<file path="src/rtl/perceptron_score_monitor_pkg.sv">
// Shared packages for the perceptron score monitor.
//   FixedPoint    : signed Q8.8 "sfp" format, the ONE constant, int_to_sfp and
//                   sfp_class (the positive/non-positive decision that the
//                   monitor and the LED logic both use).
//   PerceptronPkg : score_state_e, the scoring FSM states.
// No ports; packages only.

package FixedPoint;

  localparam int SFP_W    = 16;
  localparam int SFP_FRAC = 8;

  typedef logic signed [SFP_W-1:0] sfp;

  localparam sfp ONE = sfp'(1 << SFP_FRAC);

  function automatic sfp int_to_sfp(input int v);
    return sfp'(v <<< SFP_FRAC);
  endfunction

  // Class 1 means strictly positive; zero and negatives are class 0.
  function automatic bit sfp_class(input sfp x);
    return (x > sfp'(0));
  endfunction

endpackage

package PerceptronPkg;

  typedef enum logic [1:0] {
    IDLE      = 2'd0,
    RUN       = 2'd1,
    EPOCH_END = 2'd2,
    DONE      = 2'd3
  } score_state_e;

endpackage

</file>
<file path="src/rtl/perceptron_score_monitor_sat_counter.sv">
// sat_counter: W-bit up counter with synchronous clear and saturation.
// Ports:
//   clk, rst_n : clock and asynchronous active-low reset
//   clr        : synchronous clear, takes priority over inc
//   inc        : increment by one, holding at all-ones
//   count      : current value

module sat_counter #(
  parameter int W = 16
) (
  input  logic         clk,
  input  logic         rst_n,
  input  logic         clr,
  input  logic         inc,
  output logic [W-1:0] count
);

  // Clear beats increment so that a restart in the same cycle as an
  // event leaves the counter at zero.
  always_ff @(posedge clk or negedge rst_n) begin
    if (!rst_n) begin
      count <= '0;
    end else if (clr) begin
      count <= '0;
    end else if (inc && (count != '1)) begin
      count <= count + 1'b1;
    end
  end

endmodule

</file>
<file path="src/rtl/perceptron_score_monitor.sv">
// perceptron_score_monitor: scores a stream of (prediction, expected) sfp
// pairs, groups them into epochs, and decides convergence or timeout.
// Ports:
//   clk, rst_n          : clock, asynchronous active-low reset
//   start               : pulse, clears everything and begins scoring
//   in_valid / in_ready : sample handshake (in_ready high only in RUN)
//   prediction/expected : sfp sample pair
//   train_en            : high while scoring (RUN and EPOCH_END)
//   mismatch            : last accepted sample was misclassified
//   epoch_count         : completed epochs (saturating)
//   epoch_errors        : errors in the last completed epoch
//   total_errors        : errors since start (saturating)
//   done / converged    : finished; converged=1 convergence, 0 timeout

module perceptron_score_monitor
  import FixedPoint::*;
  import PerceptronPkg::*;
#(
  parameter int SAMPLES_PER_EPOCH = 4,
  parameter int MAX_EPOCHS        = 10,
  parameter int CONVERGE_EPOCHS   = 2,
  parameter int CNT_W             = 16
) (
  input  logic             clk,
  input  logic             rst_n,
  input  logic             start,
  input  logic             in_valid,
  output logic             in_ready,
  input  sfp               prediction,
  input  sfp               expected,
  output logic             train_en,
  output logic             mismatch,
  output logic [CNT_W-1:0] epoch_count,
  output logic [CNT_W-1:0] epoch_errors,
  output logic [CNT_W-1:0] total_errors,
  output logic             done,
  output logic             converged
);

  localparam int IDX_W = (SAMPLES_PER_EPOCH > 1) ? $clog2(SAMPLES_PER_EPOCH) : 1;

  score_state_e state, state_next;

  logic [IDX_W-1:0] sample_idx;
  logic [CNT_W-1:0] cur_errors;
  logic [CNT_W-1:0] clean_streak;
  logic [CNT_W-1:0] streak_next;
  logic [CNT_W-1:0] epoch_next;
  logic             accept;
  logic             sample_err;
  logic             last_sample;
  logic             epoch_end;
  logic             hit_converge;
  logic             hit_timeout;

  // A restart drops any transfer presented in the same cycle.
  assign accept      = in_valid && in_ready && !start;
  assign sample_err  = (sfp_class(prediction) != sfp_class(expected));
  assign last_sample = (sample_idx == IDX_W'(SAMPLES_PER_EPOCH - 1));
  assign epoch_end   = (state == EPOCH_END);

  // Values the epoch bookkeeping takes on leaving EPOCH_END; the exit
  // decision must look at these, not at the registers' old values.
  assign epoch_next   = (epoch_count == '1) ? epoch_count : epoch_count + 1'b1;
  assign streak_next  = (cur_errors == '0) ? clean_streak + 1'b1 : '0;
  assign hit_converge = (streak_next == CNT_W'(CONVERGE_EPOCHS));
  assign hit_timeout  = (epoch_next == CNT_W'(MAX_EPOCHS));

  always_ff @(posedge clk or negedge rst_n) begin
    if (!rst_n) begin
      state <= IDLE;
    end else begin
      state <= state_next;
    end
  end

  // in_ready/train_en/done are pure decodes of the state register, so they
  // change only on clock edges.
  always_comb begin
    state_next = state;
    in_ready   = 1'b0;
    train_en   = 1'b0;
    done       = 1'b0;
    case (state)
      IDLE: begin
      end
      RUN: begin
        in_ready = 1'b1;
        train_en = 1'b1;
        if (accept && last_sample) begin
          state_next = EPOCH_END;
        end
      end
      EPOCH_END: begin
        train_en = 1'b1;
        if (hit_converge || hit_timeout) begin
          state_next = DONE;
        end else begin
          state_next = RUN;
        end
      end
      DONE: begin
        done = 1'b1;
      end
      default: begin
        state_next = IDLE;
      end
    endcase
    if (start) begin
      state_next = RUN;
    end
  end

  // Position within the current epoch; wraps on the epoch's last sample.
  always_ff @(posedge clk or negedge rst_n) begin
    if (!rst_n) begin
      sample_idx <= '0;
    end else if (start) begin
      sample_idx <= '0;
    end else if (accept) begin
      sample_idx <= last_sample ? '0 : sample_idx + 1'b1;
    end
  end

  // Per-sample result and per-epoch summary registers.
  always_ff @(posedge clk or negedge rst_n) begin
    if (!rst_n) begin
      mismatch     <= 1'b0;
      epoch_errors <= '0;
      clean_streak <= '0;
      converged    <= 1'b0;
    end else if (start) begin
      mismatch     <= 1'b0;
      epoch_errors <= '0;
      clean_streak <= '0;
      converged    <= 1'b0;
    end else begin
      if (accept) begin
        mismatch <= sample_err;
      end
      if (epoch_end) begin
        epoch_errors <= cur_errors;
        clean_streak <= streak_next;
        converged    <= hit_converge;
      end
    end
  end

  sat_counter #(.W(CNT_W)) u_cur_errors (
    .clk   (clk),
    .rst_n (rst_n),
    .clr   (start || epoch_end),
    .inc   (accept && sample_err),
    .count (cur_errors)
  );

  sat_counter #(.W(CNT_W)) u_total_errors (
    .clk   (clk),
    .rst_n (rst_n),
    .clr   (start),
    .inc   (accept && sample_err),
    .count (total_errors)
  );

  sat_counter #(.W(CNT_W)) u_epoch_count (
    .clk   (clk),
    .rst_n (rst_n),
    .clr   (start),
    .inc   (epoch_end),
    .count (epoch_count)
  );

endmodule

</file>
<file path="config.mk">
export PLATFORM = asap7
export DESIGN_NAME = perceptron_score_monitor
export DESIGN_NICKNAME = d
export VERILOG_FILES = /design/src/rtl/perceptron_score_monitor_pkg.sv /design/src/rtl/perceptron_score_monitor_sat_counter.sv /design/src/rtl/perceptron_score_monitor.sv
export SDC_FILE = /design/constraint.sdc
export NUM_CORES = 1
export LEC_CHECK = 0
export BUFFER_PORTS_ARGS = -buffer_cell BUFx2_ASAP7_75t_R
export CORE_MARGIN = 1
export CORE_UTILIZATION = 37
export CORNER = TC
export CTS_BUF_LIST = BUFx4_ASAP7_75t_R BUFx8_ASAP7_75t_R
export DETAILED_ROUTE_END_ITERATION = 6
export PLACE_DENSITY = 0.64
export SYNTH_ARGS = -nofsm -noshare
export SYNTH_HDL_FRONTEND = slang
export SYNTH_HIERARCHICAL = 1
export SYNTH_MINIMUM_KEEP_SIZE = 0
export SYNTH_SLANG_ARGS = --single-unit
</file>
<file path="constraint.sdc">
# times in ps, capacitances in fF
create_clock -name clk -period 450 [get_ports clk]
set_input_delay 45 -clock clk [delete_from_list [all_inputs] [get_ports clk]]
set_output_delay 45 -clock clk [all_outputs]
set_load 5 [all_outputs]
</file>
<file path="asap7_excerpts/config.mk">
# From asap7/config.mk (excerpt)
# A value set with ?= is a default, which the design's own settings replace.
export DONT_USE_CELLS          = *x1p*_ASAP7* *xp*_ASAP7*
export DONT_USE_CELLS          += SDF* ICG*
export MIN_ROUTING_LAYER       ?= M2
export MIN_CLK_ROUTING_LAYER   ?= M4
export MAX_ROUTING_LAYER       ?= M7
</file>
<file path="asap7_excerpts/tech.lef">
# From asap7/lef/asap7_tech_1x_201209.lef (excerpt)
LAYER M1
  TYPE ROUTING ;
  DIRECTION VERTICAL ;
  PITCH 0.036 ;
  WIDTH 0.018 ;
END M1
LAYER M2
  TYPE ROUTING ;
  DIRECTION HORIZONTAL ;
  WIDTH 0.018 ;
  PITCH 0.045 0.036 ;
END M2
LAYER M3
  TYPE ROUTING ;
  DIRECTION VERTICAL ;
  PITCH 0.036 ;
  WIDTH 0.018 ;
END M3
LAYER M4
  TYPE ROUTING ;
  DIRECTION HORIZONTAL ;
  PITCH 0.048 ;
  WIDTH 0.024 ;
END M4
LAYER M5
  TYPE ROUTING ;
  DIRECTION VERTICAL ;
  PITCH 0.048 ;
  WIDTH 0.024 ;
END M5
LAYER M6
  TYPE ROUTING ;
  DIRECTION HORIZONTAL ;
  PITCH 0.064 ;
  WIDTH 0.032 ;
END M6
LAYER M7
  TYPE ROUTING ;
  DIRECTION VERTICAL ;
  PITCH 0.064 ;
  WIDTH 0.032 ;
  TYPE ROUTING ;
  DIRECTION VERTICAL ;
END M7
# From asap7/lef/asap7sc7p5t_28_R_1x_220121a.lef (excerpt)
SITE asap7sc7p5t
  CLASS CORE ;
  SIZE 0.054 BY 0.270 ;
END asap7sc7p5t
</file>
<file path="asap7_excerpts/setRC.tcl">
# From asap7/setRC.tcl (excerpt)
# kohm/um and fF/um, for estimates until the routed wires are extracted.
set_layer_rc -layer M2 -resistance 4.62311E-02 -capacitance 1.84542E-01
set_layer_rc -layer M3 -resistance 3.63251E-02 -capacitance 1.53955E-01
set_layer_rc -layer M4 -resistance 2.03083E-02 -capacitance 1.89434E-01
set_layer_rc -layer M5 -resistance 1.93005E-02 -capacitance 1.71593E-01
set_layer_rc -layer M6 -resistance 1.18619E-02 -capacitance 1.76146E-01
set_layer_rc -layer M7 -resistance 1.25311E-02 -capacitance 1.47030E-01
set_wire_rc -signal -resistance 3.23151E-02 -capacitance 1.73323E-01
set_wire_rc -clock -resistance 5.13971E-02 -capacitance 1.44549E-01
</file>
<file path="asap7_excerpts/cells.lib">
/* Excerpt of the cell library that the flow read, with its values unchanged. It holds, for a
   selection of cell families, the type with the most instances after synthesis (run 1). Some cells
   of the worst setup path after synthesis (run 1) are included. Delay tables are given for some
   arcs of that path, cut to the rows and columns near its slews and loads. Units and nominal
   conditions, the same in each file, are given once. Everything else is left out. */
/* asap7/lib/NLDM/asap7sc7p5t_AO_RVT_TT_nldm_211120.lib.gz */
library (asap7sc7p5t_AO_RVT_TT_nldm_211120) {
  delay_model : table_lookup;
  capacitive_load_unit (1,ff);
  leakage_power_unit : "1pW";
  time_unit : "1ps";
  voltage_unit : "1V";
  nom_temperature : 25;
  nom_voltage : 0.7;
  operating_conditions (PVT_0P7V_25C) {
    process : 1;
    temperature : 25;
    voltage : 0.7;
  }
  lu_table_template (delay_template_7x7_x1) {
    variable_1 : input_net_transition;
    variable_2 : total_output_net_capacitance;
  }
  cell (AO21x1_ASAP7_75t_R) {
    area : 0.08748;
    leakage_power () {
      value : 121.333;
    }
    pin (Y) {
      direction : output;
      function : "(A1 * A2) + (B)";
    }
    pin (A1) {
      direction : input;
      capacitance : 0.556025;
    }
    pin (A2) {
      direction : input;
      capacitance : 0.57002;
    }
    pin (B) {
      direction : input;
      capacitance : 0.570737;
    }
  }
  cell (AOI211x1_ASAP7_75t_R) {
    area : 0.17496;
    pin (Y) {
      direction : output;
      function : "(!A1 * !B * !C) + (!A2 * !B * !C)";
      timing () {
        related_pin : "A2";
        timing_sense : negative_unate;
        timing_type : combinational;
        cell_rise (delay_template_7x7_x1) {
          index_1 ("5, 10, 20, 40");
          index_2 ("0.72, 1.44");
          values ( \
            "13.2677, 17.5297", \
            "14.4455, 18.7541", \
            "16.4811, 20.8567", \
            "19.1619, 24.1677" \
          );
        }
      }
    }
    pin (A1) {
      direction : input;
      capacitance : 0.821352;
    }
    pin (A2) {
      direction : input;
      capacitance : 0.905058;
    }
    pin (B) {
      direction : input;
      capacitance : 0.880672;
    }
    pin (C) {
      direction : input;
      capacitance : 0.96419;
    }
  }
}
/* asap7/lib/NLDM/asap7sc7p5t_INVBUF_RVT_TT_nldm_220122.lib.gz */
library (asap7sc7p5t_INVBUF_RVT_TT_nldm_211120) {
  lu_table_template (delay_template_7x7_x1) {
    variable_1 : input_net_transition;
    variable_2 : total_output_net_capacitance;
  }
  cell (INVx1_ASAP7_75t_R) {
    area : 0.04374;
    leakage_power () {
      value : 51.1588;
    }
    pin (Y) {
      direction : output;
      function : "!A";
      timing () {
        related_pin : "A";
        timing_sense : negative_unate;
        timing_type : combinational;
        cell_fall (delay_template_7x7_x1) {
          index_1 ("10, 20, 40");
          index_2 ("1.44, 2.88, 5.76");
          values ( \
            "10.1596, 14.8368, 24.1492", \
            "13.3743, 18.4017, 27.697", \
            "17.8226, 24.5832, 35.049" \
          );
        }
      }
    }
    pin (A) {
      direction : input;
      capacitance : 0.619928;
    }
  }
}
/* asap7/lib/NLDM/asap7sc7p5t_OA_RVT_TT_nldm_211120.lib.gz */
library (asap7sc7p5t_OA_RVT_TT_nldm_211120) {
  lu_table_template (delay_template_7x7_x1) {
    variable_1 : input_net_transition;
    variable_2 : total_output_net_capacitance;
  }
  cell (OA21x2_ASAP7_75t_R) {
    area : 0.10206;
    pin (Y) {
      direction : output;
      function : "(A1 * B) + (A2 * B)";
      timing () {
        related_pin : "A1";
        timing_sense : positive_unate;
        timing_type : combinational;
        cell_fall (delay_template_7x7_x1) {
          index_1 ("5, 10, 20");
          index_2 ("1.44, 2.88, 5.76");
          values ( \
            "23.8591, 27.3456, 33.0815", \
            "25.1168, 28.5936, 34.3381", \
            "27.6404, 31.1131, 36.8611" \
          );
        }
      }
    }
    pin (A1) {
      direction : input;
      capacitance : 0.554684;
    }
    pin (A2) {
      direction : input;
      capacitance : 0.584891;
    }
    pin (B) {
      direction : input;
      capacitance : 0.572654;
    }
  }
}
/* asap7/lib/NLDM/asap7sc7p5t_SEQ_RVT_TT_nldm_220123.lib */
library (asap7sc7p5t_SEQ_RVT_TT_nldm_220123) {
  cell (DFFASRHQNx1_ASAP7_75t_R) {
    area : 0.37908;
    leakage_power () {
      value : 288.555;
    }
    pin (QN) {
      direction : output;
      function : "IQN";
    }
    pin (CLK) {
      direction : input;
      capacitance : 0.462899;
    }
    pin (D) {
      direction : input;
      capacitance : 0.561679;
    }
    pin (RESETN) {
      direction : input;
      capacitance : 0.73979;
    }
    pin (SETN) {
      direction : input;
      capacitance : 1.07945;
    }
    ff (IQN,IQNN) {
      clear : "!SETN";
      clocked_on : "CLK";
      next_state : "!D";
      preset : "!RESETN";
    }
  }
}
/* asap7/lib/NLDM/asap7sc7p5t_SIMPLE_RVT_TT_nldm_211120.lib.gz */
library (asap7sc7p5t_SIMPLE_RVT_TT_nldm_211120) {
  lu_table_template (delay_template_7x7_x1) {
    variable_1 : input_net_transition;
    variable_2 : total_output_net_capacitance;
  }
  cell (AND4x1_ASAP7_75t_R) {
    area : 0.10206;
    pin (Y) {
      direction : output;
      function : "(A * B * C * D)";
      timing () {
        related_pin : "D";
        timing_sense : positive_unate;
        timing_type : combinational;
        cell_rise (delay_template_7x7_x1) {
          index_1 ("5, 10, 20");
          index_2 ("1.44, 2.88");
          values ( \
            "33.749, 40.7354", \
            "34.6569, 41.6379", \
            "36.2086, 43.1849" \
          );
        }
      }
    }
    pin (A) {
      direction : input;
      capacitance : 0.59462;
    }
    pin (B) {
      direction : input;
      capacitance : 0.552521;
    }
    pin (C) {
      direction : input;
      capacitance : 0.549304;
    }
    pin (D) {
      direction : input;
      capacitance : 0.567779;
    }
  }
  cell (OR2x2_ASAP7_75t_R) {
    area : 0.08748;
    pin (Y) {
      direction : output;
      function : "(A) + (B)";
      timing () {
        related_pin : "B";
        timing_sense : positive_unate;
        timing_type : combinational;
        cell_fall (delay_template_7x7_x1) {
          index_1 ("10, 20, 40");
          index_2 ("1.44, 2.88");
          values ( \
            "24.0987, 27.5225", \
            "27.3217, 30.7461", \
            "33.2661, 36.7419" \
          );
        }
      }
    }
    pin (A) {
      direction : input;
      capacitance : 0.506717;
    }
    pin (B) {
      direction : input;
      capacitance : 0.520764;
    }
  }
}
</file>
======== Use of the excerpt's cells after synthesis (run 1) ========
instances and area
  library cell                   count  area (µm²)
  INVx1                          89     3.893
  DFFASRHQNx1                    86     32.601
  AO21x1                         44     3.849
  OR2x2                          13     1.137
  OA21x2                         12     1.225
  AND4x1                         7      0.714
  AOI211x1                       3      0.525
  types not in the excerpt (26)  271    27.571
  all cells                      525    71.515

======== Worst setup path after synthesis (run 1), arc by arc ========
OpenSTA, ideal clock, no wires.
start of the path
  kind .................................... input to register
  arrival at the input port ............... 45.0 ps
arc by arc
  library cell  arc      edges         input slew (ps)  fanout  output load (fF)  cell delay (ps)  output arrival (ps)
  OR4x1         D -> Y   fall -> fall  0.0              1       0.51              34.4             79.4
  OR5x1         E -> Y   fall -> fall  12.5             1       0.55              46.0             125.4
  OA21x2        A1 -> Y  fall -> fall  14.9             1       0.96              25.2             150.6
  XOR2x2        B -> Y   fall -> rise  9.8              1       0.57              31.9             182.5
  AND4x1        D -> Y   rise -> rise  9.0              3       1.74              35.9             218.4
  INVx1         A -> Y   rise -> fall  23.7             6       3.38              21.2             239.7
  OR3x2         A -> Y   fall -> fall  27.0             6       3.30              43.6             283.3
  OR3x1         C -> Y   fall -> fall  21.1             3       2.05              37.5             320.7
  OR2x2         B -> Y   fall -> fall  21.3             2       1.44              27.7             348.5
  AOI211x1      A2 -> Y  fall -> rise  11.9             1       0.56              13.9             362.3
at the end point
  data arrival time ....................... 362.3 ps
  required time ........................... 421.4 ps
  slack ................................... 59.0 ps

==> results.ini, run 1 <==
[setup_path]
cp_common_cell=OR5x1
cp-end-kind=flop
crit_type=reg -> reg
cp-start-kind=flop
crit_required_ps=496
slowest_stage=DFFASRHQNx1
arrival_ps=435
cp_max_fo=9
slowest_delay_ps=81
path_cells=OR5x1, OR5x1, OR4x1, XNOR2x1, OR5x1, OAI21x1

[die]
start_util_pct=37.6
ios=89
core_sq_um=190
fp-row-count=51
die_area_sq_um=253
die_w_microns=15.9
die_height_microns=15.9

[place]
place_inst=788
placed_area_sq_um=83.7
dp_hpwl_mm=1.12
portBuffers=88
pre_cts_ws_ps=26.2
gp_congestion=0.557

[yosys]
synth_top_cell_area_share_pct=45.6
synth_fa_ha_area_share_pct=0
seq_area_frac_synth_pct=45.6
synth_area_leaders=DFFASRHQNx1, INVx1, AO21x1
ys_ff_latch=86
ys.warnings.count=35
synth.avg_cell_area_sq_um=0.136
netlist_area_sq_um=71.5
synthXorXnorAreaFrac_pct=2.77
synth_top_area_cell=DFFASRHQNx1
synth_comb_area_leader=simple AND/OR/NAND/NOR gates
synth-simple-area-share_pct=26.4
synth_compound_area_share_pct=17.6
synth_cell_types=33
syn_inst=525

[timing]
max_slew.worst_pin.slew_ps=177
slew-limit-headroom_pct=44.8
period_minus_slack_ps=389
hold_violations=0
setup_slack_ps=61.0
finClkSkew_ps=4.77
setup_viol=0
fmax_mhz=2570
rsz0062_at_grt=false
finalMaxSlewViolations=0
fin_crit_sh_pct=86.4
tns_ps=0

[final_layout]
fillers=999
ff_latch_area_sq_um=32.6
nets=735
area_delta_synth_final_pct=19.8
antenna_cells=0
stdcell_area_sq_um=85.7
layout-drive-gt1-share_pct=26.7
multi_input_area_sq_um=33.5
final_common_cell=BUFx2
final_util_pct=45.0
instances_no_fill=806
layout_common_cells=BUFx2, INVx1, DFFASRHQNx1, TIEHIx1, AO21x1

[clock_tree]
cts_buffers=9
clock-sinks=86
cts_tree=done
root_buffer=BUFx4
htree_levels=3
path_clk_slew_ps=29
postCtsSetupBuffers=0
clockBufferDepth=2
clock_latency_ps=66

[drt]
postRouteAntennaNets=0
first_iter_violations=134
first_pass_iters=4
drc=0
num_vias=5387
viasPerCell=6.68
post_drt_wl_per_cell_microns=1.84
wl_mm=1.49

[power_and_ir_drop]
peakVddDrop_v=0.00134
p_leak_nw=64.4
power_density_mw_per_mm2=3480

[run]
drv_cap=0

[global_routing]
grt_max_degree=52
track_usage_pct=7.41
grt_pass1_wl_mm=2.43
grt_pass1_vias=5098
overflow=0

[status]
outcome=finished, final reports clean

[worst_hold_path]
hp-class=in -> async

synthesized netlist by cell type, drive strengths merged:
master,n
AND4,7
AO32,4
BUF,15
AND5,1
XNOR2,10
INV,89
AOI21,7
OAI22,3
XOR2,2
OR2,13
AND3,37
AOI211,3
OR3,31
OA21,12
TIEHI,4
NOR2,20
OR5,8
OA22,2
OAI21,21
AND2,13
AOI221,1
OA211,19
AO21,44
OR4,38
AO22,1
NAND2,32
DFFASRHQN,86
NAND3,2
report_power, final:
part           switching, mW  total, mW  internal (mW)  leakage [nW]
registers            0.00242      0.128          0.125          12.2
clock network         0.0844      0.135         0.0508          1.94
logic                 0.0228     0.0349         0.0120          50.2
total                  0.110      0.298          0.188          64.4
metal layers:
metal | wire, microns | vias to the layer above | track usage [%]
M1 | - | 2067 | -
M2 | 594 | 3004 | 17.4
M5 | 29 | 0 | 1.74
M7 | 0 | - | 0
M3 | 701 | 277 | 13.8
M6 | 0 | 0 | 0
M4 | 160 | 39 | 3.60
layout make-up:
type                    count  area share [%]
multi-input cells         331            39.1
flip-flops and latches     86            38.1
repair buffers             96            8.34
inverters                  89            4.54
tie cells                  86            4.39
well taps                 102            3.47
clock buffers              10            1.28
clock inverters             6           0.868
per-stage QoR:
| step | hold slack, ps | power (mW) |
|---|---|---|
| after floorplan | 23.8 | 0.154 |
| after global placement | 57.5 | 0.166 |
| after detailed placement | 57.8 | 0.167 |
| after CTS | 0.328 | 0.300 |
| after global routing | 13.5 | 0.310 |
| final | 12.1 | 0.298 |
what timing repair did:
item | in CTS | in global routing
hold endpoints to repair | 0 | 4
gates resized for setup | 0 | 0
hold buffers | 0 | 2
endpoints found under the setup margin | 0 | 0
kinds of logic after synthesis:
group,after synthesis
buf+inv,104
xor+xnor,12
flops,86
compound gates,117
other cells,4
simple gates,202
path summary, 6_finish.rpt:
path                                                   endpoint  slack (ps)  cells past startpoint                        start
setup / recovery                          converged$_DFFE_PN0P_          61                      6  clean_streak[3]$_DFFE_PN0P_
hold / removal              u_total_errors/count[5]$_DFFE_PN0P_          12                      2                        rst_n
setup reg to reg                          converged$_DFFE_PN0P_          61                      6  clean_streak[3]$_DFFE_PN0P_
hold reg to reg                           converged$_DFFE_PN0P_          57                      1        converged$_DFFE_PN0P_
max in group asynchronous           clean_streak[8]$_DFFE_PN0P_         319                      3                        rst_n
min in group clk           u_total_errors/count[15]$_DFFE_PN0P_          19                      3                        start
state kept, by name, summed over array words and instances (netlist names):
signal and cells:
clean_streak 16, u_total_errors/count 16, sample_idx 2, converged 1
u_cur_errors/count 16, u_epoch_count/count 16, mismatch 1, epoch_errors 16
state 2
critical path, delay by kind of cell, from the launching register on:
| kind | cells | cell delay, ps |
|---|---|---|
| xor gates and xnor gates | 1 | 26 |
| AOI/OAI and AO/OA | 1 | 10 |
| DFF | 1 | 81 |
| and+or+nand+nor | 4 | 251 |
Note: power is estimated with default switching activity, not from simulation.
==> run 2: changes to the inputs <==
- BUFFER_PORTS_ARGS: -buffer_cell BUFx2_ASAP7_75t_R -> -buffer_cell BUFx3_ASAP7_75t_R
- CTS_CLUSTER_DIAMETER: unset -> 50
==> run 2 against run 1 <==
Worst setup slack got worse by 0.69 ps. First-iteration DRC count rose by 20%. Via count rose by 0.33%. Non-clock buffer count fell by 1. Highest routed layer unchanged. Register-to-register slack barely moved. Flip-flop and latch count did not move. Core utilization rose by 0.51 points. Critical endpoint unchanged. Critical path type unchanged. Sequential power barely moved. Cell count fell by 0.12%.
==> results.ini, run 2 (same netlist as run 1, synthesis figures left out) <==
[global_routing]
grt_max_degree=75
overflow=0
grt_pass1_vias=5226
grt_pass1_wl_mm=2.45
track_usage_pct=7.47

[place]
dp_hpwl_mm=1.12
gp_congestion=0.545
pre_cts_ws_ps=26.0
portBuffers=88

[final_layout]
fillers=977
layout-drive-gt1-share_pct=26.6
nets=734
final_common_cell=BUFx3
ff_latch_area_sq_um=32.6
antenna_cells=0
area_delta_synth_final_pct=21.1
layout_common_cells=BUFx3, INVx1, DFFASRHQNx1, TIEHIx1, AO21x1
multi_input_area_sq_um=33.5

[drt]
post_drt_wl_per_cell_microns=1.86
m2_length_microns=570
wl_m3_microns=720
first_iter_violations=161
wl_m4_microns=173
postRouteAntennaNets=0
drc=0
wl_mm=1.49
viasPerCell=6.71
first_pass_iters=4
num_vias=5405

[die]
fp-row-count=51
die_height_microns=15.9
start_util_pct=37.6
ios=89
die_w_microns=15.9
die_area_sq_um=253
core_sq_um=190

[clock_tree]
postCtsResizedCells=0
path_clk_slew_ps=30
htree_levels=3
cts_tree=done
clock_latency_ps=67
root_buffer=BUFx4
clock-sinks=86
clockBufferDepth=2
cts_buffers=9

[setup_path]
cp-start-kind=flop
arrival_ps=436
crit_type=reg -> reg
crit_required_ps=497
cp-end-kind=flop
cp_max_fo=9
r2r_cells=6

[timing]
setup_viol=0
max_slew.worst_pin.slew_ps=248
fin_crit_sh_pct=86.6
finClkSkew_ps=5.09
hold_violations=0
rsz0062_at_grt=false
finalMaxSlewViolations=0
setup_slack_ps=60.3
fmax_mhz=2570
tns_ps=0
slew-limit-headroom_pct=22.5
hold_slack_ps=5.23
period_minus_slack_ps=390

[power_and_ir_drop]
power_density_mw_per_mm2=3470
internal-power_mw=0.190
share_clk_of_total_power_pct=45.2
p_leak_nw=68.9
peakVddDrop_v=0.00117
pwr-share-comb_pct=12.3
switchingPower_mw=0.110
power_mw=0.300
switching_share_pct=36.7
p_seq_share_pct=42.6

[worst_hold_path]
hp-class=in -> async

[run]
drv_cap=0

[status]
outcome=finished, final reports clean

## run 2: final cells by class
type / instances / area share [%]
inverters: 89 / 4.49
clock inverters: 6 / 0.640
repair buffers: 95 / 9.58
flip-flops and latches: 86 / 37.6
multi-input cells: 331 / 38.6
well taps: 102 / 3.43
tie cells: 86 / 4.34
clock buffers: 10 / 1.26
## run 2: what timing repair did
action / in CTS / in global routing
setup buffers: 0 / 0
endpoints found under the hold margin: 5 / 0
hold buffers: 1 / 0
## run 2: final timing paths
check	to	from	slack [ps]
setup reg to reg	converged$_DFFE_PN0P_	clean_streak[3]$_DFFE_PN0P_	60
hold / removal	u_total_errors/count[7]$_DFFE_PN0P_	rst_n	5
setup / recovery	converged$_DFFE_PN0P_	clean_streak[3]$_DFFE_PN0P_	60
min in group clk	u_total_errors/count[15]$_DFFE_PN0P_	start	11
max in group asynchronous	u_cur_errors/count[5]$_DFFE_PN0P_	rst_n	334
hold reg to reg	converged$_DFFE_PN0P_	converged$_DFFE_PN0P_	56
## run 2: metal layers
layer | vias up | track usage (%) | share of wire, %
M1 | 2065 | - | -
M2 | 3014 | 16.8 | 38
M3 | 294 | 14.6 | 48
M4 | 32 | 3.39 | 12
M5 | 0 | 1.89 | 1.9
M6 | 0 | 0 | 0
M7 | - | 0 | 0
## run 2: power by group through the flow
stage | Clock (mW) | Sequential [mW] | Combinational (mW)
final | 0.136 | 0.128 | 0.0368
after CTS | 0.137 | 0.128 | 0.0367
after global routing | 0.144 | 0.128 | 0.0392
after detailed placement | 0 | 0.132 | 0.0365
after global placement | 0 | 0.132 | 0.0361
after floorplan | 0 | 0.131 | 0.0229
## run 2: through the flow
step / std cells / cell area (sq um) / utilization (%)
after floorplan: 607 / 75.1 / -
after global placement: 788 / 84.9 / 44.6
after detailed placement: 788 / 84.9 / 44.6
after CTS: 805 / 86.6 / 45.5
after global routing: 805 / 86.6 / 45.5
final: 805 / 86.6 / 45.5
## run 2: critical path: stages, from the launching register on
cell,delay [ps]
DFFASRHQNx1,80
OR5x1,65
OR5x1,81
OR4x1,55
XNOR2x1,26
OR5x1,52
OAI21x1,10
==> run 3: changes to the inputs <==
- SYNTH_HIERARCHICAL: 1 -> unset
- SYNTH_MINIMUM_KEEP_SIZE: 0 -> unset
==> run 3 against run 2 <==
Flip-flop and latch count is the same. Non-clock buffer count grew 2. Count of clock-buffer cells in the layout up 4. Sequential share of layout area is 0.15 points higher. Die area fell by 0.35%. Critical endpoint is now u_total_errors.count[10]$_DFFE_PN0P_. Largest power group unchanged.
==> results.ini, run 3 <==
[status]
outcome=finished, final reports clean

[yosys]
yosysMostFrequentCell=DFFASRHQNx1
synthTopCellsByCount=DFFASRHQNx1, INVx1, AO21x1, OR3x1, AND3x1
synth_cell_types=29
synth_area_leaders=DFFASRHQNx1, AO21x1, OA211x2
synth-async-reset-ratio_pct=100
synth_top_area_cell=DFFASRHQNx1
seq_area_frac_synth_pct=45.8
netlist_area_sq_um=71.2
synth.avg_cell_area_sq_um=0.137
synth_ff_type=DFFASRHQNx1
ys.warnings.count=1
ys_ff_latch=86
syn_inst=519
synth_top_cell_area_share_pct=45.8

[setup_path]
cp_common_cell=OR3x1
crit_required_ps=499
cp-end-kind=flop
cp-start-kind=flop
cp_max_fo=18
slowest_stage=DFFASRHQNx1
slowest_delay_ps=76
cp_num_buf_inv=0
critical_path.top_delay_family=simple AND/OR/NAND/NOR gates
crit_type=reg -> reg
path_cells=OR4x1, OR5x1, OR3x1, OR3x1, AND3x1, NAND2x1, OA211x2
arrival_ps=482

[die]
die_area_sq_um=252
fp-row-count=51
die_w_microns=15.9
start_util_pct=37.4
die_height_microns=15.9
ios=89
core_sq_um=190

[clock_tree]
path_clk_slew_ps=27
cts_buffers=9
cts_tree=done
root_buffer=BUFx4
clock-sinks=86
clockBufferDepth=2
postCtsSetupBuffers=0
htree_levels=3
postCtsResizedCells=0
clock_latency_ps=66

[drt]
drc=0
postRouteAntennaNets=0
num_vias=5496
viasPerCell=6.92
m2_length_microns=581
wl_m3_microns=751
first_pass_iters=4
wl_m4_microns=123
post_drt_wl_per_cell_microns=1.93
first_iter_violations=123
wl_mm=1.53

[power_and_ir_drop]
peakVddDrop_v=0.00149
p_leak_nw=69.2
power_density_mw_per_mm2=3690

[global_routing]
grt_max_degree=68
grt_pass1_wl_mm=2.42
grt_pass1_vias=5148
track_usage_pct=7.40
overflow=0

[final_layout]
nets=723
layout-drive-gt1-share_pct=29.0
layout_common_cells=BUFx3, DFFASRHQNx1, TIEHIx1
antenna_cells=0
area_delta_synth_final_pct=21.2
final_common_cell=BUFx3
final_util_pct=45.3

[timing]
fmax_mhz=2310
slew-limit-headroom_pct=34.8
hold_slack_ps=9.30
finalMaxSlewViolations=0
setup_viol=0
fin_crit_sh_pct=96.3
finClkSkew_ps=4.53
rsz0062_at_grt=false
tns_ps=0
max_slew.worst_pin.slew_ps=208
hold_violations=0
period_minus_slack_ps=433

[place]
gp_congestion=0.553
dp_hpwl_mm=1.11
portBuffers=88

[run]
drv_cap=0

[worst_hold_path]
hp-class=in -> async

-- run 3: cell types whose count changed in the layout (fill, tap and decap cells not counted), sizes merged, moves of 5 or more --
cell,change
OR4,-23
AND5,+6
OR3,+5
AND4,+6
NOR2,+5
OA21,+7
BUF,+6
OA211,+10
INV,-17
-- run 3: timing repair --
| item | 4_1_cts | 5_1_grt |
|---|---|---|
| hold buffers | 1 | 0 |
| endpoints found under the setup margin | 0 | 0 |
| hold endpoints to repair | 2 | 0 |
-- run 3: worst paths after layout --
path	startpoint	end	slack, ps	depth (start not counted)
setup / recovery	u_total_errors.count[3]$_DFFE_PN0P_	u_total_errors.count[10]$_DFFE_PN0P_	17	7
min in group clk	start	u_total_errors.count[3]$_DFFE_PN0P_	16	3
hold / removal	rst_n	epoch_errors[5]$_DFFE_PN0P_	9	1
max in group asynchronous	rst_n	u_total_errors.count[0]$_DFFE_PN0P_	317	2
setup reg to reg	u_total_errors.count[3]$_DFFE_PN0P_	u_total_errors.count[10]$_DFFE_PN0P_	17	7
hold reg to reg	u_total_errors.count[15]$_DFFE_PN0P_	u_total_errors.count[15]$_DFFE_PN0P_	63	1
-- run 3: logic make-up (layout without fill, tap and decap cells) --
group | count (synthesis) | after routing | share of synthesized area (%)
other cells | 1 | 86 | 0.0614
compound gates | 120 | 120 | 17.9
flops | 86 | 86 | 45.8
xor+xnor | 13 | 13 | 2.93
buf+inv | 101 | 189 | 7.27
simple gates | 198 | 198 | 26.1
-- run 3: area by class of cell --
cell class	count	area [sq um]
Fill cell	973	104
Multi-Input combinational cell	331	33.4
Sequential cell	86	32.6
Timing Repair Buffer	97	8.47
Tie cell	86	3.76
Inverter	76	3.32
Tap cell	102	2.97
Clock buffer	14	1.57
Clock inverter	2	0.190
-- run 3: routing by layer --
layer | track usage [%] | vias to the layer above
M1 | - | 2043
M2 | 17.0 | 3053
M3 | 14.6 | 312
M4 | 2.15 | 84
M5 | 2.60 | 2
M6 | 0 | 2
M7 | 0 | -
-- run 3: where the power goes --
part	switching, mW	total [mW]	internal, mW
registers	0.00284	0.129	0.126
logic	0.0304	0.0478	0.0174
clock network	0.0763	0.141	0.0650
total	0.110	0.318	0.209
-- run 3: metrics by stage --
step           total power [mW]  worst slack [ps]  cell area (sq um)  cells
2_1_floorplan             0.166              60.2               74.9    604
3_3_place_gp              0.181              33.4               84.5    777
3_5_place_dp              0.181              25.4               84.5    777
4_1_cts                   0.321              19.6               86.3    794
5_1_grt                   0.330              7.66               86.3    794
6_report                  0.318              16.6               86.3    794
-- run 3: worst register-to-register path, stage by stage, from the launching register on --
cell and delay, ps:
DFFASRHQNx1 76, OR4x1 53, OR5x1 62, OR3x1 43
OR3x1 35, AND3x1 70, NAND2x1 43, OA211x2 35
